===== config.mk =====
export PLATFORM = ihp-sg13g2
export DESIGN_NAME = pipe_stage_reg
export DESIGN_NICKNAME = d
export VERILOG_FILES = /design/src/rtl/pipe_stage_reg.sv
export SDC_FILE = /design/constraint.sdc
export NUM_CORES = 1
export LEC_CHECK = 0
export ABC_AREA = 1
export BUFFER_PORTS_ARGS = -buffer_cell sg13g2_buf_4
export CORE_MARGIN = 18
export CORE_UTILIZATION = 26
export CTS_CLUSTER_SIZE = 4
export DETAILED_ROUTE_END_ITERATION = 7
export PLACE_DENSITY = 0.48
export SYNTH_ARGS = -nofsm -noshare
export SYNTH_HDL_FRONTEND = slang
export SYNTH_SLANG_ARGS = --single-unit

===== constraint.sdc =====
create_clock -name CLK -period 1.4 [get_ports CLK]
set_clock_uncertainty 0.2 [all_clocks]
set_input_delay 0 -clock CLK [delete_from_list [all_inputs] [get_ports CLK]]
set_output_delay 0 -clock CLK [all_outputs]
set_load 0.05 [all_outputs]

===== src/rtl/pipe_stage_reg.sv =====
// Pipeline stage register with one-entry skid buffer; PIPE_STAGE_STATS_EN adds a stall counter.
// Latency 1 cycle (2+ via skid); up_stall is a flop output, FREEZE/FLUSH never reach it combinationally.
module pipe_stage_reg #(
    parameter int IR_W = 32,
    parameter int PC_W = 32,
    parameter int X_W  = 5
) (
    input  logic            CLK,
    input  logic            reset,
    input  logic            in_valid,
    input  logic [IR_W-1:0] in_IR,
    input  logic [PC_W-1:0] in_PCp4,
    input  logic [X_W-1:0]  X_in,
    input  logic            FREEZE,
    input  logic            FLUSH,
    output logic            up_stall,
    output logic            valid,
    output logic [IR_W-1:0] IR,
    output logic [PC_W-1:0] PCp4,
    output logic [X_W-1:0]  X
`ifdef PIPE_STAGE_STATS_EN
    ,
    output logic [31:0]     stall_cnt
`endif
);

    typedef struct packed {
        logic [IR_W-1:0] ir;
        logic [PC_W-1:0] pcp4;
        logic [X_W-1:0]  x;
    } item_t;

    typedef enum logic {
        SKID_EMPTY = 1'b0,
        SKID_FULL  = 1'b1
    } state_t;

    state_t state_q, state_d;
    item_t  main_q, main_d;
    item_t  skid_q, skid_d;
    logic   valid_q, valid_d;
    item_t  in_item;
    logic   accept;

    assign in_item = {in_IR, in_PCp4, X_in};
    assign accept  = in_valid && (state_q == SKID_EMPTY);

    always_ff @(posedge CLK) begin
        if (reset) begin
            state_q <= SKID_EMPTY;
            main_q  <= '0;
            skid_q  <= '0;
            valid_q <= 1'b0;
        end else begin
            state_q <= state_d;
            main_q  <= main_d;
            skid_q  <= skid_d;
            valid_q <= valid_d;
        end
    end

    // FLUSH outranks FREEZE; a frozen stage only ever writes the skid.
    always_comb begin
        state_d = state_q;
        main_d  = main_q;
        skid_d  = skid_q;
        valid_d = valid_q;
        if (FLUSH) begin
            state_d = SKID_EMPTY;
            main_d  = '0;
            skid_d  = '0;
            valid_d = 1'b0;
        end else if (FREEZE) begin
            if (accept) begin
                skid_d  = in_item;
                state_d = SKID_FULL;
            end
        end else if (state_q == SKID_FULL) begin
            main_d  = skid_q;
            valid_d = 1'b1;
            state_d = SKID_EMPTY;
        end else if (accept) begin
            main_d  = in_item;
            valid_d = 1'b1;
        end else begin
            main_d  = '0;
            valid_d = 1'b0;
        end
    end

    always_comb begin
        up_stall = (state_q == SKID_FULL);
        valid    = valid_q;
        IR       = main_q.ir;
        PCp4     = main_q.pcp4;
        X        = main_q.x;
    end

`ifdef PIPE_STAGE_STATS_EN
    logic [31:0] stall_cnt_q, stall_cnt_d;

    always_comb begin
        stall_cnt_d = stall_cnt_q;
        if (FREEZE && valid_q && !FLUSH && (stall_cnt_q != 32'hFFFF_FFFF)) begin
            stall_cnt_d = stall_cnt_q + 32'd1;
        end
    end

    always_ff @(posedge CLK) begin
        if (reset) begin
            stall_cnt_q <= '0;
        end else begin
            stall_cnt_q <= stall_cnt_d;
        end
    end

    assign stall_cnt = stall_cnt_q;
`endif

endmodule


==> impl_metrics.env, run 1 <==
export IMPL_rows=58
export IMPL_power_density_nw_per_um2=583
export IMPL_drv_cap=0
export IMPL_routabilityCongestion=0.516
export IMPL_grt_pass1_vias=7575
export IMPL_antenna_found_initial=0
export IMPL_metal4_length_um=248
export IMPL_die_x_um=257
export IMPL_period_share_pct=94.8
export IMPL_cp_end_kind="flop"
export IMPL_p_leak_nw=1910
export IMPL_ys_types=17
export IMPL_hp_start="in_IR[31]"
export IMPL_start_util_pct=26.2
export IMPL_cts_buffers=49
export IMPL_viasPerCell=4.87
export IMPL_min_to="IR[31]"
export IMPL_synth_compound_area_share_pct=15.0
export IMPL_holdWs_ps=11.7
export IMPL_rr_endpoint="PCp4[1]"
export IMPL_cts_sinks=140
export IMPL_clockPowerShare_pct=42.0
export IMPL_fmaxAchievable_mhz=753
export IMPL_routedLengthmetal2_mm=15.3
export IMPL_yosys_top_cells_area="dfrbpq_1 54%, a21oi_1 10%, nand2_1 8.0%, o21ai_1 5.0%, nand2b_1 4.9%"
export IMPL_hold_class="primary input to flop"
export IMPL_share_seq_of_total_power_pct=47.8
export IMPL_violations="max-fanout violations"
export IMPL_synth_comb_area_leader="simple AND/OR/NAND/NOR gates"
export IMPL_synth_xor_xnor_area_share_pct=0
export IMPL_synth_cells=841
export IMPL_die_height_um=257
export IMPL_status="finished with violations"
export IMPL_yosys_mux_area_fraction_pct=0
export IMPL_setup_viol=0
export IMPL_synth_largest_area_cell="dfrbpq_1"
export IMPL_totalWireLength_mm=30.1
export IMPL_synthSimpleGateAreaFrac_pct=23.1
export IMPL_placed_area_um2=16300
export IMPL_slew_limit_headroom_pct=92.2
export IMPL_hold_violations=0
export IMPL_tns_ps=0
export IMPL_reg2reg_from="up_stall"
export IMPL_syn_area_um2=12700
export IMPL_clk_latency_ps=380
export IMPL_yosysSeqAreaShare_pct=54.2
export IMPL_worst_pin_slew_ps=196
export IMPL_diodes=0
export IMPL_grt_pass1_wl_mm=48.7
export IMPL_drv_fanout=1
export IMPL_cp_required_ps=1450
export IMPL_worstSetupStartpointType="primary input"
export IMPL_synth_top_area_share_pct=54.2
export IMPL_switching_power_mw=2.14
export IMPL_grt_use_total_pct=6.28
export IMPL_grt_max_degree=17
export IMPL_vias=6703
export IMPL_cts_setup_buffers=0
export IMPL_fin_area_um2=20200
export IMPL_vdd_drop_max_mv=18.5
export IMPL_ant_nets=0
export IMPL_clock_root_buffer="buf_8"
export IMPL_post_dp_hpwl_mm=21.9
export IMPL_max_clock_path_buffers=3
export IMPL_htree_num_levels=5
export IMPL_p_sw_share_pct=18.2
export IMPL_path_max_fanout=2
export IMPL_power_frac_comb_pct=10.2
export IMPL_clk_pin_slew_ps=30
export IMPL_io_buffers=144
export IMPL_cts_tree="built"
export IMPL_overflow=0
export IMPL_reg2regPathDepth=5
export IMPL_taps=0
export IMPL_drive_gt1_share_pct=16.7
export IMPL_core_um2=48300
export IMPL_highest_layer="Metal4"
export IMPL_slew_viol_final=0
export IMPL_ys_ff_latch=140
export IMPL_crit_arrival_ps=1380
export IMPL_drt_pass1_iter_count=4
export IMPL_metal3_length_mm=14.6
export IMPL_syn_area_per_cell_um2=15.1
export IMPL_p_int_mw=9.63
export IMPL_synth_yosys_warnings=1
export IMPL_area_growth_pct=59.6
export IMPL_io_pins=145
export IMPL_path_class="primary input to flop"
export IMPL_fin_nets=1441
export IMPL_ff2ff_setup_slack_ps=160
export IMPL_drc=0
export IMPL_whs_path_depth=4
export IMPL_layout_min_cycle_time_ps=1330
export IMPL_rsz0062_at_grt="no"
export IMPL_post_drt_wl_per_cell_um=21.9
export IMPL_die_area_um2=65900
export IMPL_dr_first_iter_drc_count=209
## final cells by class
class,count,area (um^2)
multi-input cells,559,4820
inverters,71,388
clock inverters,12,65.3
repair buffers,406,5560
clock buffers,49,1500
flip-flops and latches,140,6860
fillers,3031,28100
tie cells,140,1020
## per-stage QoR
step / std cells / utilization (%) / total power [mW] / setup WS [ps]
final: 1377 / 41.8 / 11.8 / 72.8
after global placement: 1174 / 33.8 / 6.64 / 151
after floorplan: 980 / - / 6.22 / 135
after detailed placement: 1174 / 33.8 / 6.64 / 111
after global routing: 1377 / 41.8 / 12.2 / 1.06
after CTS: 1375 / 41.8 / 11.9 / 30.1
## power by group through the flow
stage / registers [mW] / clock network, mW / logic [mW]
floorplan: 5.78 / 0 / 0.443
global route: 5.64 / 5.27 / 1.32
CTS: 5.64 / 5.05 / 1.20
global placement: 5.68 / 0 / 0.961
finish: 5.64 / 4.94 / 1.20
detailed placement: 5.68 / 0 / 0.958
## how the worst max path moves through the flow
stage	from	endpoint	slack [ps]	depth (start not counted)
finish	FLUSH	up_stall	70	5
global route	up_stall	up_stall	1	4
CTS	up_stall	up_stall	30	4
detailed placement	up_stall	skid_q[23]	110	7
global placement	up_stall	skid_q[46]	150	7
floorplan	up_stall	skid_q[58]	130	8
## critical path: stages
cell and delay (ps):
dlygate4sd3_1 360, buf_4 80, dlygate4sd3_1 370, nor4_1 150
dlygate4sd3_1 410
## flip-flops by register name (all words and copies together) (netlist names)
register	flops
IR	32
PCp4	32
X	5
skid_q	69
up_stall	1
valid	1
## synth_stat cells
library cell	number
dfrbpq_1	140
nor2b_1	69
buf_2	27
buf_4	2
buf_1	40
nand3_1	69
nor2_2	1
a21oi_1	139
nand2_1	139
nand2b_1	69
inv_1	70
inv_2	1
nor4_1	1
tiehi	1
nor2_1	2
buf_8	1
o21ai_1	70
## cells in the final DEF (no fill, tap or decap)
cell / instances
nor2_1: 2
dlygate4sd3_1: 142
nor4_1: 1
buf_1: 85
buf_16: 16
o21ai_1: 70
a21oi_1: 139
buf_2: 16
nor2_2: 1
inv_2: 1
nand2_1: 139
nand3_1: 69
dfrbpq_1: 140
tiehi: 140
nor2b_1: 69
buf_4: 151
nand2b_1: 69
inv_1: 82
buf_8: 45
## cells by family after synthesis
family | after synthesis
and+or+nand+nor | 350
other | 1
DFF | 140
AOI/OAI and AO/OA | 209
buffers and inverters | 141
## per-layer routing
metal   global-route usage [%]  vias to the layer above
Metal1                       -                     3767
Metal2                    14.5                     2891
Metal3                    11.0                       45
Metal4                       0                        0
Metal5                       0                        -
## what timing repair did
item / 4_1_cts / 5_1_grt
endpoints found under the hold margin: 140 / 2
gates resized for setup: 1 / 2
setup endpoints to repair: 1 / 2
hold buffers: 140 / 2
Power figures use the tool's default switching activity.
==> run 2, diff against run 1 <==
--- a/config.mk
+++ b/config.mk
@@ -7,6 +7,7 @@
 export LEC_CHECK = 0
 export ABC_AREA = 1
 export BUFFER_PORTS_ARGS = -buffer_cell sg13g2_buf_4
+export CORE_ASPECT_RATIO = 0.6
 export CORE_MARGIN = 18
 export CORE_UTILIZATION = 26
 export CTS_CLUSTER_SIZE = 4
==> run 2 against run 1 <==
Effect of this change:
- the run still ends with max-fanout violations unresolved
- critical path depth rose by 4
- global-route usage fell by 0.27 points
- hold slack better by 56 ps
- flip-flop and latch count did not move
- total power increased by 16%
- critical endpoint is now PCp4[2]
- largest cell class unchanged
- highest routed layer unchanged
==> impl_metrics.env, run 2 (synthesis gave the netlist of run 1 again) <==
export IMPL_clk_latency_ps=290
export IMPL_viasPerCell=4.91
export IMPL_path_max_fanout=8
export IMPL_drv_cap=0
export IMPL_reg2regPathDepth=6
export IMPL_clock_root_buffer="buf_16"
export IMPL_vias=6462
export IMPL_post_dp_hpwl_mm=22.4
export IMPL_fillers=2933
export IMPL_setup_viol=0
export IMPL_period_share_pct=96.5
export IMPL_crit_arrival_ps=1310
export IMPL_grt_max_degree=17
export IMPL_use_metal3_pct=11.1
export IMPL_cts_sinks=140
export IMPL_cp_end_kind="flop"
export IMPL_clk_pin_slew_ps=20
export IMPL_taps=0
export IMPL_cts_setup_buffers=0
export IMPL_rows=44
export IMPL_die_area_um2=66400
export IMPL_mostFrequentLayoutCells="153 x buf_4, 140 x dfrbpq_1, 140 x tiehi"
export IMPL_p_sw_share_pct=17.6
export IMPL_slew_limit_headroom_pct=91.3
export IMPL_power_frac_comb_pct=8.0
export IMPL_crit_family="buffers and inverters"
export IMPL_drt_pass1_iter_count=4
export IMPL_whs_path_depth=4
export IMPL_grt_use_total_pct=6.01
export IMPL_antenna_found_initial=0
export IMPL_cp_depth=9
export IMPL_core_um2=47300
export IMPL_multi_input_comb_area_um2=4820
export IMPL_post_drt_wl_per_cell_um=22.6
export IMPL_hold_violations=0
export IMPL_path_class="primary input to flop"
export IMPL_grt_pass1_vias=7068
export IMPL_fin_nets=1380
export IMPL_cts_buffers=49
export IMPL_die_height_um=207
export IMPL_vdd_drop_max_mv=16.9
export IMPL_routabilityCongestion=0.512
export IMPL_ant_nets=0
export IMPL_cp_buffers_inverters=6
export IMPL_seq_area_um2=6860
export IMPL_layout_min_cycle_time_ps=1350
export IMPL_hold_class="primary input to flop"
export IMPL_dr_first_iter_drc_count=241
export IMPL_final_common_cell="buf_4"
export IMPL_diodes=0
export IMPL_drive_gt1_share_pct=17.3
export IMPL_cts_tree="built"
export IMPL_io_pins=145
export IMPL_area_growth_pct=56.5
export IMPL_drc=0
export IMPL_worstSetupStartpointType="primary input"
export IMPL_holdWs_ps=67.8
export IMPL_p_leak_nw=1880
export IMPL_start_util_pct=26.7
export IMPL_overflow=0
export IMPL_use_metal4_pct=0
export IMPL_top_register="skid_q"
export IMPL_switching_power_mw=2.40
export IMPL_use_metal2_pct=13.2
export IMPL_drv_fanout=1
export IMPL_tns_ps=0
export IMPL_htree_num_levels=5
export IMPL_largest_reg_flops=69
export IMPL_slowest_stage="dlygate4sd3_1"
export IMPL_worst_pin_slew_ps=218
export IMPL_status="finished with violations"
export IMPL_die_x_um=321
export IMPL_critical_path_cell_chain="dlygate4sd3_1, buf_4, inv_1, nor2_2, buf_4, buf_2, nand2_1, dlygate4sd3_1, a21oi_1"
export IMPL_grt_busiest_layer="Metal2"
export IMPL_slew_viol_final=0
export IMPL_rsz0062_at_grt="no"
export IMPL_violations="max-fanout violations"
export IMPL_cp_required_ps=1360
export IMPL_fmaxAchievable_mhz=740
export IMPL_p_int_mw=11.2
export IMPL_max_clock_path_buffers=3
export IMPL_power_density_nw_per_um2=687
export IMPL_grt_pass1_wl_mm=46.4
export IMPL_clockPowerShare_pct=50.6
export IMPL_totalWireLength_mm=29.8
export IMPL_cpPeakStageDelay_ps=380
export IMPL_io_buffers=144
export IMPL_share_seq_of_total_power_pct=41.4
[run 2: tightest hold or removal path, cell delays in order]
cell           delay, ps
dlygate4sd3_1        360
buf_4                 80
nand2_1               40
a21oi_1               50
[run 2: through the flow]
| step | instances | power (mW) | util, % | area, um^2 | setup WS, ps |
|---|---|---|---|---|---|
| 5_1_grt | 1316 | 14.0 | 41.9 | 19800 | 0.260 |
| 2_1_floorplan | 980 | 6.22 | - | 13700 | 135 |
| 3_3_place_gp | 1178 | 6.64 | 34.4 | 16300 | 228 |
| 4_1_cts | 1316 | 13.7 | 41.8 | 19800 | 73.3 |
| 6_report | 1316 | 13.6 | 41.9 | 19800 | 49.5 |
| 3_5_place_dp | 1178 | 6.63 | 34.4 | 16300 | 179 |
[run 2: repair_timing]
item	CTS	global route
hold buffers	77	0
hold endpoints to repair	140	0
gates resized for setup	0	1
endpoints found under the setup margin	0	1
[run 2: layer usage]
metal   wire length, um  vias up  share of wire, %
Metal4              168        0              0.56
Metal5                0        -                 0
Metal2            14900     2789                50
Metal1                -     3637                 -
Metal3            14700       36                49
[run 2: cell type report]
class | instances | share of cell area (%)
Timing Repair Buffer | 345 | 22.4
Sequential cell | 140 | 34.6
Tie cell | 140 | 5.13
Clock buffer | 49 | 11.2
Multi-Input combinational cell | 559 | 24.3
Inverter | 71 | 1.96
Clock inverter | 12 | 0.330
[run 2: final timing paths]
kind	to	slack, ps	from
setup / recovery	PCp4[2]	50	in_valid
hold / removal	PCp4[20]	70	in_PCp4[20]
setup reg to reg	PCp4[2]	60	up_stall
hold reg to reg	IR[2]	130	IR[2]
[run 2: power by group through the flow]
| stage | logic [mW] | clock network, mW | registers (mW) |
|---|---|---|---|
| finish | 1.09 | 6.89 | 5.64 |
| global route | 1.20 | 7.18 | 5.65 |
| CTS | 1.10 | 6.98 | 5.64 |
| detailed placement | 0.954 | 0 | 5.68 |
| global placement | 0.956 | 0 | 5.68 |
| floorplan | 0.443 | 0 | 5.78 |
==> run 3, diff against run 2 <==
--- a/config.mk
+++ b/config.mk
@@ -9,10 +9,10 @@
 export BUFFER_PORTS_ARGS = -buffer_cell sg13g2_buf_4
 export CORE_ASPECT_RATIO = 0.6
 export CORE_MARGIN = 18
-export CORE_UTILIZATION = 26
+export CORE_UTILIZATION = 38
 export CTS_CLUSTER_SIZE = 4
 export DETAILED_ROUTE_END_ITERATION = 7
-export PLACE_DENSITY = 0.48
+export PLACE_DENSITY = 0.63
 export SYNTH_ARGS = -nofsm -noshare
 export SYNTH_HDL_FRONTEND = slang
 export SYNTH_SLANG_ARGS = --single-unit
==> run 3 against run 2 <==
Effect of this change:
- the run still ends with max-fanout violations unresolved
- register-to-register slack gained 40 ps
- critical path depth shrank 1
- combinational power grew 7%
- core utilization grew 19 points
- fmax grew 4.2%
- global-route usage grew 2.2 points
- die area shrank 27%
- clock power shrank 29%
- cell count grew 4.3%
- largest cell class unchanged
- sequential power is essentially flat
==> impl_metrics.env, run 3 (synthesis gave the netlist of run 1 again) <==
export IMPL_status="finished with violations"
export IMPL_violations="max-fanout violations"
export IMPL_fmaxAchievable_mhz=772
export IMPL_fin_nets=1437
export IMPL_p_int_mw=9.60
export IMPL_cts_sinks=140
export IMPL_dr_first_iter_drc_count=217
export IMPL_worstSetupStartpointType="flop"
export IMPL_taps=0
export IMPL_clock_root_buffer="buf_8"
export IMPL_max_clock_path_buffers=3
export IMPL_cts_tree="built"
export IMPL_power_density_nw_per_um2=587
export IMPL_rows=37
export IMPL_drive_gt1_share_pct=15.8
export IMPL_tns_ps=0
export IMPL_worst_pin_slew_ps=211
export IMPL_grt_max_degree=17
export IMPL_cp_endpoint="skid_q[48]"
export IMPL_crit_arrival_ps=1350
export IMPL_cp_end_kind="flop"
export IMPL_drc=0
export IMPL_core_um2=32900
export IMPL_clk_pin_slew_ps=30
export IMPL_mostFrequentLayoutCells="146 x buf_4, 140 x dfrbpq_1, 140 x tiehi"
export IMPL_vias=6720
export IMPL_layout_min_cycle_time_ps=1300
export IMPL_cts_resized=0
export IMPL_p_sw_share_pct=18.0
export IMPL_post_drt_wl_per_cell_um=21.3
export IMPL_totalWireLength_mm=29.3
export IMPL_period_share_pct=92.6
export IMPL_power_frac_comb_pct=10.0
export IMPL_drt_pass1_iter_count=4
export IMPL_die_height_um=177
export IMPL_grt_use_total_pct=8.20
export IMPL_cp_required_ps=1450
export IMPL_diodes=0
export IMPL_crit_start="up_stall"
export IMPL_fin_area_um2=20000
export IMPL_slew_viol_final=0
export IMPL_htree_num_levels=5
export IMPL_ff2ff_setup_slack_ps=100
export IMPL_post_dp_hpwl_mm=20.8
export IMPL_final_common_cell="buf_4"
export IMPL_largest_reg_flops=69
export IMPL_hold_violations=0
export IMPL_die_x_um=272
export IMPL_placed_area_um2=16200
export IMPL_rr_endpoint="skid_q[48]"
export IMPL_setup_viol=0
export IMPL_hold_class="primary input to flop"
export IMPL_grt_pass1_vias=7418
export IMPL_drv_cap=0
export IMPL_viasPerCell=4.89
export IMPL_io_pins=145
export IMPL_top_register="skid_q"
export IMPL_io_buffers=144
export IMPL_grt_pass1_wl_mm=47.1
export IMPL_reg2reg_from="up_stall"
export IMPL_vdd_drop_max_mv=12.2
export IMPL_die_area_um2=48200
export IMPL_share_seq_of_total_power_pct=48.1
export IMPL_start_util_pct=38.5
export IMPL_utilization_pct=60.7
export IMPL_overflow=0
export IMPL_antenna_found_initial=0
export IMPL_cts_buffers=49
export IMPL_path_max_fanout=8
export IMPL_routabilityCongestion=0.497
export IMPL_p_leak_nw=964
export IMPL_slew_limit_headroom_pct=91.6
export IMPL_area_growth_pct=57.8
export IMPL_clockPowerShare_pct=41.9
export IMPL_cts_setup_buffers=0
export IMPL_drv_fanout=1
export IMPL_ant_nets=0
export IMPL_clk_latency_ps=370
export IMPL_switching_power_mw=2.11
export IMPL_rsz0062_at_grt="no"
export IMPL_reg2regPathDepth=8
export IMPL_path_class="flop to flop"
run 3: critical path, stage by stage, from the launching register on:
cell      delay, ps
dfrbpq_1        200
nor2_2           80
buf_2           150
buf_8           120
buf_4            90
buf_1           160
nand3_1         110
nand2_1          50
nor2b_1          30
run 3: metal layers:
metal,GRT usage [%],vias to the layer above,routed length (um)
Metal5,0,-,1
Metal4,0,2,275
Metal3,13.0,62,12600
Metal2,20.6,2909,16400
Metal1,-,3747,-
run 3: what timing repair did:
| item | CTS | global route |
|---|---|---|
| endpoints found under the hold margin | 140 | 1 |
| hold buffers | 137 | 1 |
| setup endpoints to repair | 0 | 0 |
run 3: worst min-delay path by stage:
stage | start | to | slack, ps | depth (start not counted)
6_report | in_PCp4[29] | PCp4[29] | 9 | 4
5_1_grt | in_PCp4[26] | PCp4[26] | 0.8 | 4
4_1_cts | in_PCp4[26] | PCp4[26] | 3 | 4
3_5_place_dp | reset | up_stall | -40 | 2
3_3_place_gp | FLUSH | up_stall | -30 | 2
2_1_floorplan | reset | up_stall | -140 | 1
run 3: cell type report:
| cell class | count | area [um^2] |
|---|---|---|
| fill | 1767 | 12900 |
| multi-input combinational | 559 | 4820 |
| clock inverter | 12 | 65.3 |
| sequential | 140 | 6860 |
| inverter | 71 | 388 |
| clock buffer | 49 | 1500 |
| timing repair buffer | 402 | 5320 |
| tie | 140 | 1020 |
run 3: power groups by stage:
stage / registers, mW / logic [mW] / clock network, mW
after floorplan: 5.78 / 0.443 / 0
after global placement: 5.68 / 0.916 / 0
after detailed placement: 5.68 / 0.922 / 0
after CTS: 5.64 / 1.16 / 4.98
after global routing: 5.64 / 1.28 / 5.20
final: 5.64 / 1.17 / 4.91
run 3: stage by stage:
stage	cells	worst slack [ps]	power, mW	hold WS, ps
5_1_grt	1373	14.8	12.1	0.786
6_report	1373	104	11.7	9.06
3_5_place_dp	1174	104	6.60	-36.0
4_1_cts	1372	104	11.8	2.72
2_1_floorplan	980	135	6.22	-141
3_3_place_gp	1172	196	6.59	-32.1
